==> config.mk <==
export PLATFORM = asap7
export DESIGN_NAME = m_store_queue_flat
export DESIGN_NICKNAME = d
export VERILOG_FILES = /design/src/rtl/m_store_queue_pkg.sv /design/src/rtl/m_store_queue_if.sv /design/src/rtl/m_store_queue_store_align.sv /design/src/rtl/m_store_queue.sv /design/src/flat_wrapper.sv
export SDC_FILE = /design/constraint.sdc
export NUM_CORES = 1
export LEC_CHECK = 0
export ABC_AREA = 1
export BUFFER_PORTS_ARGS = -buffer_cell BUFx2_ASAP7_75t_R
export CAP_MARGIN = 25
export CORE_ASPECT_RATIO = 1.25
export CORE_MARGIN = 0.75
export CORE_UTILIZATION = 30
export CORNER = BC
export CTS_BUF_LIST = BUFx8_ASAP7_75t_R
export CTS_CLUSTER_SIZE = 8
export DETAILED_ROUTE_END_ITERATION = 10
export HOLD_SLACK_MARGIN = 6.0
export SETUP_SLACK_MARGIN = 40.0
export SYNTH_ARGS = -nofsm -noshare
export SYNTH_HDL_FRONTEND = slang
export SYNTH_SLANG_ARGS = --single-unit
==> constraint.sdc <==
# times in ps, capacitances in fF
create_clock -name i_clk -period 620 [get_ports i_clk]
set_clock_uncertainty 5 [all_clocks]
set_input_delay 186 -clock i_clk [delete_from_list [all_inputs] [get_ports i_clk]]
set_output_delay 186 -clock i_clk [all_outputs]
set_load 10 [all_outputs]
==> src/rtl/m_store_queue_pkg.sv <==
// Shared constants for the M-stage store queue: store op codes, the
// DM/timer address map, and op-decode helpers.
package m_store_queue_pkg;

    localparam logic [2:0] BE_sw = 3'd1;
    localparam logic [2:0] BE_sh = 3'd2;
    localparam logic [2:0] BE_sb = 3'd3;

    localparam logic [31:0] s_dm  = 32'h0000_0000;
    localparam logic [31:0] e_dm  = 32'h0000_2FFF;
    localparam logic [31:0] s_tc0 = 32'h0000_7F00;
    localparam logic [31:0] e_tc0 = 32'h0000_7F0B;
    localparam logic [31:0] s_tc1 = 32'h0000_7F10;
    localparam logic [31:0] e_tc1 = 32'h0000_7F1B;

    // COUNT register window, as a byte offset from the timer base
    localparam logic [31:0] TC_COUNT_LO = 32'h0000_0008;
    localparam logic [31:0] TC_COUNT_HI = 32'h0000_000B;

    function automatic logic is_store_op(input logic [2:0] op);
        return (op == BE_sw) || (op == BE_sh) || (op == BE_sb);
    endfunction

    function automatic logic in_range(input logic [31:0] addr,
                                      input logic [31:0] lo,
                                      input logic [31:0] hi);
        return (addr >= lo) && (addr <= hi);
    endfunction

endpackage

==> src/rtl/m_store_queue_if.sv <==
// M-stage store/load request and bridge drain signals of the store queue.
interface m_store_queue_if #(
    parameter int DATA_W = 32
);
    localparam int LANES = DATA_W / 8;

    logic              st_valid;
    logic [2:0]        st_op;
    logic [31:0]       st_addr;
    logic [DATA_W-1:0] st_data;
    logic              st_flush;
    logic              st_ades;
    logic              st_stall;

    logic              ld_valid;
    logic [31:0]       ld_addr;
    logic              ld_conflict;

    logic              mem_req;
    logic [31:0]       mem_addr;
    logic [LANES-1:0]  mem_byteen;
    logic [DATA_W-1:0] mem_wdata;
    logic              mem_ack;

    modport master (
        output st_valid, st_op, st_addr, st_data, st_flush,
        output ld_valid, ld_addr, mem_ack,
        input  st_ades, st_stall, ld_conflict,
        input  mem_req, mem_addr, mem_byteen, mem_wdata
    );

    modport slave (
        input  st_valid, st_op, st_addr, st_data, st_flush,
        input  ld_valid, ld_addr, mem_ack,
        output st_ades, st_stall, ld_conflict,
        output mem_req, mem_addr, mem_byteen, mem_wdata
    );

endinterface

==> src/rtl/m_store_queue_store_align.sv <==
// Combinational lane alignment for sb/sh/sw: places store data at the byte
// lane given by the address offset and flags natural-alignment violations.
module store_align
    import m_store_queue_pkg::*;
#(
    parameter  int DATA_W = 32,
    localparam int LANES  = DATA_W / 8,
    localparam int OFF_W  = $clog2(LANES)
) (
    input  logic [2:0]        i_op,
    input  logic [OFF_W-1:0]  i_off,
    input  logic [DATA_W-1:0] i_data,
    output logic [DATA_W-1:0] o_lane_data,
    output logic [LANES-1:0]  o_byteen,
    output logic              o_misalign
);

    logic [LANES-1:0]  w_base_be;
    logic [DATA_W-1:0] w_mask;

    always_comb begin
        w_base_be  = '0;
        w_mask     = '0;
        o_misalign = 1'b0;
        case (i_op)
            BE_sb: begin
                w_base_be = LANES'(4'b0001);
                w_mask    = DATA_W'(32'h0000_00FF);
            end
            BE_sh: begin
                w_base_be  = LANES'(4'b0011);
                w_mask     = DATA_W'(32'h0000_FFFF);
                o_misalign = i_off[0];
            end
            BE_sw: begin
                w_base_be  = LANES'(4'b1111);
                w_mask     = DATA_W'(32'hFFFF_FFFF);
                o_misalign = |i_off[1:0];
            end
            default: ;
        endcase
    end

    assign o_byteen    = w_base_be << i_off;
    assign o_lane_data = (i_data & w_mask) << {i_off, 3'b000};

endmodule

==> src/rtl/m_store_queue.sv <==
// M-stage store queue: AdES checking, lane alignment, a DEPTH-entry FIFO
// with tail coalescing, load-hit detection and req/ack drain to the bridge.
module m_store_queue
    import m_store_queue_pkg::*;
#(
    parameter int DATA_W   = 32,
    parameter int DEPTH    = 4,
    parameter int COALESCE = 1
) (
    input  logic                 i_clk,
    input  logic                 i_reset,
    m_store_queue_if.slave       io_sq
);

    localparam int LANES = DATA_W / 8;
    localparam int OFF_W = $clog2(LANES);
    localparam int PTR_W = $clog2(DEPTH);
    localparam int CNT_W = PTR_W + 1;

    logic [31:0]       r_addr [DEPTH];
    logic [LANES-1:0]  r_be   [DEPTH];
    logic [DATA_W-1:0] r_data [DEPTH];
    logic [DEPTH-1:0]  r_valid;
    logic [PTR_W-1:0]  r_head;
    logic [PTR_W-1:0]  r_tail;
    logic [CNT_W-1:0]  r_count;

    logic [DATA_W-1:0] w_al_data;
    logic [LANES-1:0]  w_al_be;
    logic              w_misalign;
    logic              w_is_store;
    logic [31:0]       w_st_word;
    logic [31:0]       w_ld_word;
    logic              w_in_dm;
    logic              w_in_tc0;
    logic              w_in_tc1;
    logic              w_in_tc;
    logic [31:0]       w_tc_off;
    logic              w_count_hit;
    logic              w_ades;
    logic [PTR_W-1:0]  w_tail_last;
    logic              w_coalescible;
    logic              w_stall;
    logic              w_accept;
    logic              w_push;
    logic              w_merge;
    logic              w_pop;
    logic [DATA_W-1:0] w_merged_data;
    logic              w_ld_hit;

    store_align #(.DATA_W(DATA_W)) u_align (
        .i_op        (io_sq.st_op),
        .i_off       (io_sq.st_addr[OFF_W-1:0]),
        .i_data      (io_sq.st_data),
        .o_lane_data (w_al_data),
        .o_byteen    (w_al_be),
        .o_misalign  (w_misalign)
    );

    assign w_is_store = is_store_op(io_sq.st_op);
    assign w_st_word  = {io_sq.st_addr[31:OFF_W], {OFF_W{1'b0}}};
    assign w_ld_word  = {io_sq.ld_addr[31:OFF_W], {OFF_W{1'b0}}};

    // Timers accept only full-word writes and never to their COUNT register
    assign w_in_dm     = in_range(io_sq.st_addr, s_dm, e_dm);
    assign w_in_tc0    = in_range(io_sq.st_addr, s_tc0, e_tc0);
    assign w_in_tc1    = in_range(io_sq.st_addr, s_tc1, e_tc1);
    assign w_in_tc     = w_in_tc0 | w_in_tc1;
    assign w_tc_off    = w_in_tc0 ? (io_sq.st_addr - s_tc0) : (io_sq.st_addr - s_tc1);
    assign w_count_hit = w_in_tc && (w_tc_off >= TC_COUNT_LO) && (w_tc_off <= TC_COUNT_HI);

    assign w_ades = io_sq.st_valid & w_is_store &
                    (w_misalign | ~(w_in_dm | w_in_tc) |
                     (w_in_tc & (io_sq.st_op != BE_sw)) | w_count_hit);

    // count>=2 keeps the merge target off the entry currently on the bus
    assign w_tail_last   = r_tail - PTR_W'(1);
    assign w_coalescible = (COALESCE != 0) && (r_count >= CNT_W'(2)) &&
                           (r_addr[w_tail_last] == w_st_word);

    assign w_stall  = io_sq.st_valid & w_is_store &
                      (r_count == CNT_W'(DEPTH)) & ~w_coalescible;
    assign w_accept = io_sq.st_valid & w_is_store & ~w_ades & ~io_sq.st_flush & ~w_stall;
    assign w_merge  = w_accept & w_coalescible;
    assign w_push   = w_accept & ~w_coalescible;
    assign w_pop    = (r_count != '0) & io_sq.mem_ack;

    always_comb begin
        w_merged_data = r_data[w_tail_last];
        for (int i = 0; i < LANES; i++) begin
            if (w_al_be[i]) begin
                w_merged_data[8*i +: 8] = w_al_data[8*i +: 8];
            end
        end
    end

    always_comb begin
        w_ld_hit = 1'b0;
        for (int i = 0; i < DEPTH; i++) begin
            if (r_valid[i] && (r_addr[i] == w_ld_word)) begin
                w_ld_hit = 1'b1;
            end
        end
    end

    always_ff @(posedge i_clk) begin
        if (i_reset) begin
            r_head  <= '0;
            r_tail  <= '0;
            r_count <= '0;
            r_valid <= '0;
            for (int i = 0; i < DEPTH; i++) begin
                r_addr[i] <= '0;
                r_be[i]   <= '0;
                r_data[i] <= '0;
            end
        end else begin
            if (w_pop) begin
                r_valid[r_head] <= 1'b0;
                r_addr[r_head]  <= '0;
                r_be[r_head]    <= '0;
                r_data[r_head]  <= '0;
                r_head          <= r_head + PTR_W'(1);
            end
            if (w_push) begin
                r_valid[r_tail] <= 1'b1;
                r_addr[r_tail]  <= w_st_word;
                r_be[r_tail]    <= w_al_be;
                r_data[r_tail]  <= w_al_data;
                r_tail          <= r_tail + PTR_W'(1);
            end
            if (w_merge) begin
                r_be[w_tail_last]   <= r_be[w_tail_last] | w_al_be;
                r_data[w_tail_last] <= w_merged_data;
            end
            case ({w_push, w_pop})
                2'b10:   r_count <= r_count + CNT_W'(1);
                2'b01:   r_count <= r_count - CNT_W'(1);
                default: ;
            endcase
        end
    end

    assign io_sq.st_ades     = w_ades;
    assign io_sq.st_stall    = w_stall;
    assign io_sq.ld_conflict = io_sq.ld_valid & w_ld_hit;
    assign io_sq.mem_req     = (r_count != '0);
    assign io_sq.mem_addr    = r_addr[r_head];
    assign io_sq.mem_byteen  = r_be[r_head];
    assign io_sq.mem_wdata   = r_data[r_head];

endmodule

==> src/flat_wrapper.sv <==
// flat-port wrapper written by rule: the top's interface ports become plain ports
module m_store_queue_flat import m_store_queue_pkg::*;
#(
    parameter int DATA_W   = 32,
    parameter int DEPTH    = 4,
    parameter int COALESCE = 1
)
  (i_clk, i_reset, io_sq_st_valid, io_sq_st_op, io_sq_st_addr, io_sq_st_data, io_sq_st_flush, io_sq_ld_valid, io_sq_ld_addr, io_sq_mem_ack, io_sq_st_ades, io_sq_st_stall, io_sq_ld_conflict, io_sq_mem_req, io_sq_mem_addr, io_sq_mem_byteen, io_sq_mem_wdata);
  m_store_queue_if #(.DATA_W(DATA_W)) io_sq_i ();
  input  logic i_clk;
  input  logic i_reset;
  input wire logic [$bits(io_sq_i.st_valid)-1:0] io_sq_st_valid;
  input wire logic [$bits(io_sq_i.st_op)-1:0] io_sq_st_op;
  input wire logic [$bits(io_sq_i.st_addr)-1:0] io_sq_st_addr;
  input wire logic [$bits(io_sq_i.st_data)-1:0] io_sq_st_data;
  input wire logic [$bits(io_sq_i.st_flush)-1:0] io_sq_st_flush;
  input wire logic [$bits(io_sq_i.ld_valid)-1:0] io_sq_ld_valid;
  input wire logic [$bits(io_sq_i.ld_addr)-1:0] io_sq_ld_addr;
  input wire logic [$bits(io_sq_i.mem_ack)-1:0] io_sq_mem_ack;
  output wire logic [$bits(io_sq_i.st_ades)-1:0] io_sq_st_ades;
  output wire logic [$bits(io_sq_i.st_stall)-1:0] io_sq_st_stall;
  output wire logic [$bits(io_sq_i.ld_conflict)-1:0] io_sq_ld_conflict;
  output wire logic [$bits(io_sq_i.mem_req)-1:0] io_sq_mem_req;
  output wire logic [$bits(io_sq_i.mem_addr)-1:0] io_sq_mem_addr;
  output wire logic [$bits(io_sq_i.mem_byteen)-1:0] io_sq_mem_byteen;
  output wire logic [$bits(io_sq_i.mem_wdata)-1:0] io_sq_mem_wdata;
  assign io_sq_i.st_valid = io_sq_st_valid;
  assign io_sq_i.st_op = io_sq_st_op;
  assign io_sq_i.st_addr = io_sq_st_addr;
  assign io_sq_i.st_data = io_sq_st_data;
  assign io_sq_i.st_flush = io_sq_st_flush;
  assign io_sq_i.ld_valid = io_sq_ld_valid;
  assign io_sq_i.ld_addr = io_sq_ld_addr;
  assign io_sq_i.mem_ack = io_sq_mem_ack;
  assign io_sq_st_ades = io_sq_i.st_ades;
  assign io_sq_st_stall = io_sq_i.st_stall;
  assign io_sq_ld_conflict = io_sq_i.ld_conflict;
  assign io_sq_mem_req = io_sq_i.mem_req;
  assign io_sq_mem_addr = io_sq_i.mem_addr;
  assign io_sq_mem_byteen = io_sq_i.mem_byteen;
  assign io_sq_mem_wdata = io_sq_i.mem_wdata;
  m_store_queue #(.DATA_W(DATA_W), .DEPTH(DEPTH), .COALESCE(COALESCE)) u_core (.i_clk(i_clk), .i_reset(i_reset), .io_sq(io_sq_i));
endmodule
**Word-level counts from Yosys, hierarchy flattened**

Memories as Yosys holds them, arrays and structs flattened. A register that Yosys moved wholly into a read port is not among the register bits.
Cells that the tools add are included.

- Flip-flop bits (word level): 11
- Logic and storage cells: 164
- Memories: 3
- Input port bits: 105
- RAM bits: 264

Memory list:

| memory | depth | bits a word | rd ports | clocked after memory_dff | wr ports | RTL line | source |
|---|---|---|---|---|---|---|---|
| u_core.r_data | 4 | 32 | 1 | 1 | 4 | m_store_queue.sv:22 | `logic [DATA_W-1:0] r_data [DEPTH];` |
| u_core.r_addr | 4 | 30 | 6 | 1 | 4 | m_store_queue.sv:20 | `logic [31:0] r_addr [DEPTH];` |
| u_core.r_be | 4 | 4 | 2 | 1 | 4 | m_store_queue.sv:21 | `logic [LANES-1:0] r_be [DEPTH];` |

- Reduce and logical (&&, ||, !) cells: 28
- Bitwise gates (word level): 30
- Equality and inequality tests: 17
- Shift-type cells: 2
- $add $sub $neg: 7
- Mux-type cells: 61
- Magnitude comparators: 12

Operators by type and width:

| operator | count |
|---|---|
| 32-bit == test | 5 |
| 32-bit two-way mux | 4 |
| 32-bit case mux with 3 select lines | 1 |
| 32-bit OR reduction | 3 |
| 32-bit by 15-bit >= comparator with 1-bit output, second input constant | 2 |
| 32-bit by 15-bit less-or-equal comparator with 1-bit output, second input constant | 2 |
| 32-bit by 15-bit subtractor with 32-bit output, second input constant | 2 |
| 30-bit two-way mux | 2 |
| 30-bit OR reduction | 2 |
| 32-bit bitwise AND | 1 |
| 32-bit by 4-bit >= comparator with 1-bit output, second input constant | 1 |
| 32-bit by 14-bit less-or-equal comparator with 1-bit output, second input constant | 1 |
| 32-bit by 4-bit less-or-equal comparator with 1-bit output, second input constant | 1 |
| 8-bit two-way mux | 4 |
| 32-bit by 5-bit left shift with 32-bit output | 1 |
| 2-bit two-way mux | 14 |
| 4-bit two-way mux | 7 |
| 1-bit two-way mux | 24 |
| 1-bit bitwise AND | 14 |
| 4-bit case mux with 3 select lines | 1 |
| 4-bit OR reduction | 3 |
| 1-bit logical AND | 11 |
| 4-bit bitwise OR | 2 |
| 2-bit AND reduction | 4 |
| 27 further kinds | 45 |

**Longest topological paths before layout**

Gate-level depths: netlist of the first run.

- Depth after elaboration: 22
- Mapped depth: 21

**Modules after synthesis**

A second synthesis of the first run with hierarchy kept.

- Cell total of the unflattened synthesis: 2,350
- Area total of the unflattened synthesis: 289.646 µm²

Modules (own cells, without submodules):

| module | area each (µm²) | cells each | instances |
|---|---|---|---|
| m_store_queue | 272.763 | 2,182 | 1 |
| store_align | 16.884 | 168 | 1 |

**Least setup slack after synthesis of the first run**

OpenSTA, ideal clock, no wires.

- Kind: input to output
- From: in io_sq_st_addr[14]
- To: out io_sq_st_stall
- Buffers on the path: 1
- Data arrival time: 336.2 ps
- Setup slack: 92.8 ps
- Stages: 9
- Cell sequence: BUFx2 -> INVx1 -> NAND3x1 -> NAND2x1 -> NAND2x1 -> NOR2x1 -> NAND2x1 -> NOR2x1 -> AOI21x1

- Longest elaborated chain between the ends: 4

RTL lines:

| item | RTL line | source |
|---|---|---|
| start, declared | flat_wrapper.sv:14 | `input wire logic [$bits(io_sq_i.st_addr)-1:0] io_sq_st_addr;` |
| 32-bit == test | m_store_queue.sv:79 | `(r_addr[w_tail_last] == w_st_word);` |
| 1-bit logical AND | m_store_queue.sv:78 | `assign w_coalescible = (COALESCE != 0) && (r_count >= CNT_W'(2)) &&` |
| 1-bit inverter | m_store_queue.sv:82 | `(r_count == CNT_W'(DEPTH)) & ~w_coalescible;` |
| 1-bit bitwise AND | m_store_queue.sv:82 |  |
| end, declared | flat_wrapper.sv:21 | `output wire logic [$bits(io_sq_i.st_stall)-1:0] io_sq_st_stall;` |

Every way passes these cells.

**Worst setup path after layout of the first run**

- From: in io_sq_st_addr[7]
- To: out io_sq_st_ades

- Longest elaborated chain between the ends: 9
- Elaborated cells on any way between the ends: 22
- Those cells by class: add/sub (2); order compare (7); mux (1); bitwise (8); reduce/logical (4)

RTL lines:

| item | RTL line | source |
|---|---|---|
| parallel branches: the longest is 7 deep, another holds 32-bit by 15-bit >= comparator with 1-bit output | n/a |  |
| 1-bit bitwise OR (*) | m_store_queue.sv:74 | `(w_in_tc & (io_sq.st_op != BE_sw)) \| w_count_hit);` |
| 1-bit bitwise AND (*) | m_store_queue.sv:72 | `assign w_ades = io_sq.st_valid & w_is_store &` |
| end, declared | flat_wrapper.sv:20 | `output wire logic [$bits(io_sq_i.st_ades)-1:0] io_sq_st_ades;` |

Every way passes the cells marked *.

==> qor.txt, run 1 <==
status - finished clean
initial drt markers - 459
NumNets Final - 2,556
setup TNS - 0 ps
Die X - 29.3 um
Startpoint Class - input pin
Yosys warnings - 1
unrepaired setup endpoints after global routing - false
hpwl dp - 6840 um
critical setup path kind - input pin to output port
CTS clock-pin slew for the worst setup and hold paths - 10 ps
Synth Instances - 2,317
GRT overflow - 0
commonest non-fill, non-tap cell in the layout - AO21x1
crit path cell chain - BUFx2, INVx1, AND4x1, AND3x1, INVx1, AOI21x1, NAND2x1, AND2x2, BUFx2
Max Clock Freq - 1.76 GHz
Setup violations, final - 0
Core ar. - 957 um^2
Clock Root Buffer - BUFx8
worst path arrival time - 376 ps
critical path required time - 429 ps
Tcrit/Tclk final - 91.4%
Slowest Stage Delay on Critical Path - 33 ps
Layout Utilization - 32.7%
sequential share of the synthesized area - 28.0%
Initial DRT Pass Iterations - 4
Fillers - 4,616
Top FF cell, synth - DFFHQNx1
antenna diode count - 0
total power - 2.15 mW
Post-Route WL - 9350 um
fin crit period - 567 ps
synth unique cells - 43
Rel. slew slack - 29.1%
Worst Path Buf+Inv - 4
Synth Area per Inst - 0.125 um^2
Final Hold Vio Count - 0
via count of the routed design - 22,600
synthesized cell area - 289 um^2
RePlAce Congestion - 0.667
vias in the first global route - 19,800
clk sink count - 277
die span in y - 36.2 um
Placed Area - 302 um^2
power density over cell area - 6880 nW/um^2
Post-DRT Antenna Nets - 0
Worst-Margin Slew - 227 ps
initial core utilization - 30.2%
first-pass GRT wire length - 13,000 um
CP Max Fanout - 5
CTS buffer count - 41
wire length on M3 - 4510 um
Max H-tree Level - 2
routed wl M4 - 998 um
buffers added on ports - 172
commonest non-fill, non-tap cells in the layout - AO21x1 (309), NAND2x1 (274), DFFHQNx1 (273), INVx1 (219), OAI21x1 (211)
Total Routing Usage GR - 10.4%
area of the die - 1060 um^2
Critical Path Slowest Stage Cell - AND4x1
# DRC - 0
# IOs - 177
fin. max-slew vios - 0
clk buf depth - 3
Vias/cell - 8.12
area grow syn2layout - 8.45%
flops & latches, synth - 277
Hold-fix buffers, CTS - 0
count of max-cap constraint violations - 0
share of post-route cells with drive strength above 1 - 18.6%
Design Area, Final - 313 um^2
largest net degree at the start of global routing - 133
Tightest Hold Check Type - register to register
crit end category - output port
crit-path leading delay family - simple AND/OR/NAND/NOR gates
Pleak - 191 nW
WL/cell - 3.36 um
CTS tree - done
worst ir drop on vdd - 3.31 mV
row count - 128
post-synthesis async set-or-reset flop share - 0%
Worst-Skew Late Latency - 65 ps
wire length on M2 - 3350 um
==> cells by family (layout without fill, tap and decap cells) <==
family          count (synthesis)  count (layout)  share of synthesized area (%)
other cells                     1               2                         0.0151
compound gates                748             748                           28.1
simple gates                  881             883                           33.8
flops                         277             277                           28.0
xor+xnor                       35              35                           1.94
buf+inv                       375             514                           8.16
==> power by group <==
group          internal (mW)  switching, mW
clock network          0.317          0.262
registers              0.686        0.00614
logic                  0.279          0.604
==> timing repair <==
item | in CTS | in global routing
gates resized for setup | 2 | 5
pin swaps | 4 | 2
setup buffers | 13 | 10
setup endpoints to repair | 1 | 1
cloned | 2 | 0
==> metal layers <==
metal	up-vias	share of wire [%]	global-route usage, %
M1	8184	-	-
M3	1490	48	21.1
M7	-	0.12	0.0943
M6	4	0.032	0
M2	12700	36	22.8
M4	250	11	2.82
M5	6	5.1	3.64
==> registers in the layout, summed over array words and instances (netlist names), named ones only <==
| signal | cells |
|---|---|
| u_core.r_head | 2 |
| u_core.r_tail | 2 |
| u_core.r_addr | 120 |
| u_core.r_valid | 4 |
| u_core.r_be | 16 |
| u_core.r_data | 128 |
| u_core.r_count | 3 |
==> through the flow <==
step           hold slack (ps)  instances  worst slack [ps]
6_report                  29.7       2780              53.1
4_1_cts                   29.7       2769              40.3
5_1_grt                   30.5       2780              47.1
3_3_place_gp              29.1       2702              49.1
3_5_place_dp              29.4       2703              50.4
2_1_floorplan             28.2       2318              92.8
==> layout make-up <==
| type | instances | area [um^2] | area share, % |
|---|---|---|---|
| Timing Repair Buffer | 243 | 20.2 | 6.44 |
| Clock buffer | 43 | 7.52 | 2.40 |
| Multi-Input combinational cell | 1666 | 185 | 59.0 |
| Clock inverter | 8 | 0.525 | 0.168 |
| Sequential cell | 277 | 80.8 | 25.8 |
| Tie cell | 2 | 0.0875 | 0.0279 |
| Inverter | 220 | 9.86 | 3.15 |
| Tap cell | 321 | 9.36 | 2.99 |
==> synth_stat cells (2+ instances only) <==
library cell | n | area share, %
NAND2x1 | 274 | 8.3
AND3x1 | 10 | 0.30
OA22x2 | 4 | 0.20
BUFx2 | 102 | 2.6
DFFHQNx1 | 277 | 28
NOR2x2 | 5 | 0.25
OAI21x1 | 211 | 8.5
XOR2x2 | 11 | 0.61
AO22x1 | 88 | 4.0
AOI21x1 | 21 | 0.85
INVx1 | 217 | 3.3
AND2x2 | 72 | 2.2
AOI22x1 | 9 | 0.45
OA21x2 | 17 | 0.60
AO32x1 | 44 | 1.8
OAI22x1 | 40 | 2.0
AOI211x1 | 2 | 0.12
NAND3x2 | 2 | 0.20
AO21x1 | 309 | 9.4
BUFx12f | 4 | 0.36
BUFx6f | 14 | 0.71
BUFx3 | 29 | 0.88
OR4x1 | 38 | 1.3
BUFx4f | 4 | 0.16
NAND2x2 | 17 | 0.86
XNOR2x2 | 24 | 1.3
NOR3x1 | 55 | 3.1
OR3x1 | 3 | 0.091
OR5x1 | 5 | 0.20
NAND3x1 | 191 | 11
NOR2x1 | 206 | 6.2
==> final timing paths <==
path	startpoint	end	slack (ps)	cells after the start
min	u_core.r_data[3][26]	u_core.r_data[3][26]	30	1
min reg2reg	u_core.r_data[3][26]	u_core.r_data[3][26]	30	1
max	io_sq_st_addr[7]	io_sq_st_ades	53	9
max reg2reg	u_core.r_tail[0]	u_core.r_data[1][9]	137	20
==> worst register-to-register path, stage by stage, from the launching register on <==
cell and delay [ps]:
DFFHQNx2 59, BUFx3 31, NAND2x2 16, BUFx6f 24, NOR2x1 23, NOR2x1 10
NAND3x1 26, NAND2x1 11, NAND2x1 17, NOR2x1 13, NAND2x1 14, NOR2x1 18
AOI21x1 15, BUFx3 19, NOR3x2 27, NAND3x1 26, NAND2x2 21, NOR2x2 38
BUFx6f 36, NAND3x1 15, OAI21x1 8
Note: power is estimated with default switching activity, not from simulation.
==> inputs of run 2 (changes only) <==
--- a/config.mk
+++ b/config.mk
@@ -10,11 +10,12 @@
 export CAP_MARGIN = 25
 export CORE_ASPECT_RATIO = 1.25
 export CORE_MARGIN = 0.75
-export CORE_UTILIZATION = 30
+export CORE_UTILIZATION = 43
 export CORNER = BC
 export CTS_BUF_LIST = BUFx8_ASAP7_75t_R
 export CTS_CLUSTER_SIZE = 8
 export DETAILED_ROUTE_END_ITERATION = 10
+export GPL_ROUTABILITY_DRIVEN = 0
 export HOLD_SLACK_MARGIN = 6.0
 export SETUP_SLACK_MARGIN = 40.0
 export SYNTH_ARGS = -nofsm -noshare
==> run 2 against run 1 <==
  * Via count shrank 1.0%
  * Non-clock buffer count shrank 18
  * Die area shrank 29%
  * Global-route usage grew 3.8 points
  * Power shrank 0.49%
  * Worst setup slack lost 8.8 ps
  * Fmax shrank 1.5%
  * Design area shrank 1.8%
  * Critical endpoint unchanged
==> qor.txt, run 2 (same netlist as run 1, synthesis figures left out) <==
status - finished clean
commonest non-fill, non-tap cell in the layout - AO21x1
area of the die - 752 um^2
Die X - 24.7 um
Largest Register - u_core.r_data
Max Clock Freq - 1.74 GHz
Tcrit/Tclk final - 92.9%
row count - 107
buffers added on ports - 172
setup TNS - 0 ps
Pleak - 188 nW
area grow syn2layout - 6.52%
initial core utilization - 43.2%
count of max-cap constraint violations - 0
worst ir drop on vdd - 2.77 mV
Worst Path Buf+Inv - 4
Final Hold Vio Count - 0
worst slack at placement - 50.8 ps
Design Area, Final - 308 um^2
Setup violations, final - 0
Post-DRT Antenna Nets - 0
hpwl dp - 6810 um
CP Max Fanout - 5
antenna diode count - 0
CTS tree - done
first-pass GRT wire length - 12,800 um
clk buf depth - 3
# DRC - 0
share of post-route cells with drive strength above 1 - 17.9%
Max H-tree Level - 2
Post-Route WL - 9060 um
Clock Root Buffer - BUFx8
NumNets Final - 2,535
Critical Path Slowest Stage Cell - AND3x1
Rel. slew slack - 20.1%
total power - 2.14 mW
crit-path leading delay family - simple AND/OR/NAND/NOR gates
unrepaired setup endpoints after global routing - false
via count of the routed design - 22,400
Top Registers - u_core.r_data (128), u_core.r_addr (120), u_core.r_be (16)
largest net degree at the start of global routing - 133
power density over cell area - 6970 nW/um^2
fin. max-slew vios - 0
fin crit period - 576 ps
critical path required time - 429 ps
Tightest Hold Check Type - register to register
Startpoint Class - input pin
setup ws final - 44.2 ps
GRT overflow - 0
Hold-fix buffers, CTS - 0
Total Routing Usage GR - 14.2%
Slowest Stage Delay on Critical Path - 33 ps
Vias/cell - 8.44
Core ar. - 669 um^2
vias in the first global route - 20,000
critical setup path kind - input pin to output port
die span in y - 30.5 um
CTS buffer count - 40
initial drt markers - 419
max FFs per register - 128
Worst-Skew Late Latency - 66 ps
Placed Area - 299 um^2
clk sink count - 277
WL/cell - 3.42 um
crit path cell chain - BUFx2, INVx1, AND4x1, AND3x1, INVx1, AOI21x1, NAND2x1, AND2x2, BUFx2
commonest non-fill, non-tap cells in the layout - AO21x1 (309), NAND2x1 (273), DFFHQNx1 (273), INVx1 (219), OAI21x1 (211)
# IOs - 177
Fillers - 3,444
crit end category - output port
worst path arrival time - 385 ps
CTS clock-pin slew for the worst setup and hold paths - 12 ps
Layout Utilization - 46.0%
Initial DRT Pass Iterations - 5
Worst-Margin Slew - 256 ps
[run 2: cell types whose count changed in the layout (fill, tap and decap cells not counted), sizes merged]
cell / change
INV: -3
NAND2: -1
NOR2: -1
BUF: -18
[run 2: what timing repair did]
item                                    4_1_cts  5_1_grt
setup buffers                                 0        4
hold endpoints to repair                      0        0
pin swaps                                     0        2
endpoints found under the setup margin        1        1
resized for setup                             6        2
[run 2: layout make-up]
type / count / area (um^2) / share of cell area (%)
clock buffers: 43 / 7.52 / 2.45
clock inverters: 5 / 0.262 / 0.0853
inverters: 220 / 9.86 / 3.20
multi-input cells: 1664 / 184 / 60.0
flip-flops and latches: 277 / 80.8 / 26.3
well taps: 214 / 6.24 / 2.03
tie cells: 2 / 0.0875 / 0.0284
repair buffers: 225 / 18.4 / 5.97
[run 2: final timing paths]
path                   startpoint                   end  slack [ps]  cells past startpoint
max              io_sq_st_addr[7]         io_sq_st_ades          44                      9
max reg2reg      u_core.r_tail[0]   u_core.r_addr[0][7]         121                     18
min reg2reg  u_core.r_data[3][15]  u_core.r_data[3][15]          30                      1
min          u_core.r_data[3][15]  u_core.r_data[3][15]          30                      1
[run 2: routing by layer]
layer | routed length [um] | GRT usage (%)
M2 | 2980 | 29.2
M3 | 4760 | 31.6
M4 | 931 | 3.32
M5 | 388 | 4.19
M6 | 0 | 0
M7 | 12 | 0.162
[run 2: where the power goes]
| part | internal (mW) | switching (mW) |
|---|---|---|
| logic | 0.286 | 0.597 |
| clock network | 0.314 | 0.254 |
| registers | 0.686 | 0.00617 |
| total | 1.29 | 0.857 |
[run 2: metrics by stage]
stage	hold WS [ps]	instances
final	29.7	2650
after global routing	30.5	2650
after floorplan	28.2	2318
after CTS	29.8	2646
after global placement	29.1	2597
after detailed placement	29.4	2598
==> inputs of run 3 (changes only) <==
==> constraint.sdc (replaced) <==
# times in ps, capacitances in fF
create_clock -name i_clk -period 543 [get_ports i_clk]
set_clock_uncertainty 5 [all_clocks]
set_input_delay 162.9 -clock i_clk [delete_from_list [all_inputs] [get_ports i_clk]]
set_output_delay 162.9 -clock i_clk [all_outputs]
set_load 10 [all_outputs]
==> run 3 against run 2 <==
  * Register-to-register slack got worse by 57 ps
  * Highest routed layer unchanged
  * Critical path type is now register to output port
  * Combinational power rose by 14%
  * Largest power group unchanged
  * Via count rose by 1.6%
  * Clock-buffer cell count fell by 3
==> qor.txt, run 3 (same netlist as run 1, synthesis figures left out) <==
R2R Path Start - u_core.r_tail[0]
antenna diode count - 0
CP Max Fanout - 25
count of max-cap constraint violations - 0
share of post-route cells with drive strength above 1 - 20.6%
clk sink count - 277
Tcrit/Tclk final - 94.9%
status - finished clean
worst path arrival time - 347 ps
Worst-Margin Slew - 244 ps
Fillers - 3,531
Worst Path Buf+Inv - 3
multi-input combinational cell area - 186 um^2
area grow syn2layout - 9.42%
CTS clock-pin slew for the worst setup and hold paths - 10 ps
total power - 2.43 mW
Vias/cell - 8.39
commonest non-fill, non-tap cell in the layout - AO21x1
Critical R2R Capture - u_core.r_addr[3][6]
Setup violations, final - 0
buffers added on ports - 172
Slowest Stage Delay on Critical Path - 51 ps
fin. max-slew vios - 0
vias in the first global route - 20,400
row count - 107
# IOs - 177
Layout Utilization - 47.2%
Post-DRT Antenna Nets - 0
FF-to-FF setup slack - 64 ps
max FFs per register - 128
# DRC - 0
Worst Hold Depth - 1
Max Clock Freq - 1.94 GHz
Initial DRT Pass Iterations - 4
initial drt markers - 413
FF-to-FF path depth - 20
Critical Path Slowest Stage Cell - DFFHQNx2
initial core utilization - 43.2%
Worst-Skew Late Latency - 66 ps
hold slack final - 29.6 ps
crit end category - output port
crit-path leading delay family - simple AND/OR/NAND/NOR gates
Pleak - 200 nW
Final Hold Vio Count - 0
HP Start - u_core.r_data[3][31]
CTS tree - done
Hold-fix buffers, CTS - 0
hold path endpoint - u_core.r_data[3][31]
fin crit period - 515 ps
critical setup path kind - register to output port
hpwl dp - 6840 um
unrepaired setup endpoints after global routing - true
Total Routing Usage GR - 14.3%
die span in y - 30.5 um
area of the die - 752 um^2
Max H-tree Level - 2
NumNets Final - 2,590
worst slack at placement - 22.7 ps
setup TNS - 0 ps
clk buf depth - 3
GRT overflow - 0
commonest non-fill, non-tap cells in the layout - AO21x1 (309), DFFHQNx1 (273), NAND2x1 (269), INVx1 (217), OAI21x1 (211)
WL/cell - 3.37 um
Die X - 24.7 um
power density over cell area - 7690 nW/um^2
crit path cell chain - BUFx16f, NAND2x2, BUFx10, NOR2x2, NOR2x1, NAND3x1, NAND2x1, NAND2x1, NOR2x1, NAND2x1, NOR2x1, AOI21x1, BUFx6f
via count of the routed design - 22,700
Tightest Hold Check Type - register to register
Clock Root Buffer - BUFx8
CTS buffer count - 40
Core ar. - 669 um^2
largest net degree at the start of global routing - 133
Largest Register - u_core.r_data
Seq. cell area - 80.8 um^2
Top Registers - u_core.r_data (128), u_core.r_addr (120), u_core.r_be (16)
worst ir drop on vdd - 2.65 mV
Rel. slew slack - 23.8%
setup ws final - 27.7 ps
critical path required time - 375 ps
Post-Route WL - 9130 um
Startpoint Class - register
first-pass GRT wire length - 12,900 um
-- run 3: how the worst max path moves through the flow --
stage / from / endpoint / slack, ps / depth (start not counted)
finish: u_core.r_tail[0] / io_sq_st_stall / 28 / 13
global route: u_core.r_tail[0] / io_sq_st_stall / 20 / 13
CTS: u_core.r_tail[1] / io_sq_st_stall / 35 / 12
detailed placement: io_sq_st_addr[7] / u_core.r_data[0][11] / 23 / 15
global placement: io_sq_st_addr[7] / u_core.r_data[0][11] / 22 / 15
floorplan: io_sq_st_addr[14] / io_sq_st_stall / 62 / 9
-- run 3: routing by layer --
metal	routed length (um)	vias to the layer above	track usage [%]	part of all wire [%]
M1	-	8245	-	-
M2	2960	12600	28.7	32
M3	4760	1595	31.7	52
M4	936	277	3.62	10
M5	470	6	4.93	5.1
M6	0	2	0	0
M7	2	-	0	0.022
-- run 3: what timing repair did --
| action | CTS | global route |
|---|---|---|
| pin swaps | 6 | 35 |
| resized for setup | 42 | 37 |
| cloned | 1 | 0 |
| hold endpoints to repair | 0 | 0 |
| setup buffers | 25 | 25 |
| endpoints found under the setup margin | 3 | 3 |
-- run 3: area by class of cell --
| cell class | instances | area share (%) |
|---|---|---|
| well taps | 214 | 1.97 |
| tie cells | 2 | 0.0277 |
| clock inverters | 9 | 0.171 |
| inverters | 220 | 3.14 |
| flip-flops and latches | 277 | 25.6 |
| clock buffers | 40 | 2.21 |
| repair buffers | 280 | 7.93 |
| multi-input cells | 1664 | 59.0 |
-- run 3: through the flow --
step / instances / instance area (um^2)
final: 2706 / 316
after global routing: 2706 / 316
after CTS: 2681 / 311
after detailed placement: 2606 / 300
after global placement: 2606 / 300
after floorplan: 2318 / 289
-- run 3: worst reg2reg max path, stage delays in order (launching register included) --
cell and delay, ps:
DFFHQNx2 52, BUFx16f 24, NAND2x2 12, BUFx10 20
NOR2x1 48, NOR2x1 17, AOI21x1 12, NOR2x1 14
NAND2x1 10, NOR2x1 10, NAND2x1 8, NOR2x1 12
BUFx3 15, BUFx3 11, AND2x4 19, INVx2 21
NAND2x1 41, NOR2x1 25, NOR2x1 10, BUFx3 29
AO32x1 54
-- run 3: power by group --
group	internal, mW	leakage [nW]	switching (mW)
Sequential	0.783	45.9	0.00724
Clock	0.338	6.40	0.294
Combinational	0.327	148	0.681
Total	1.45	200	0.982
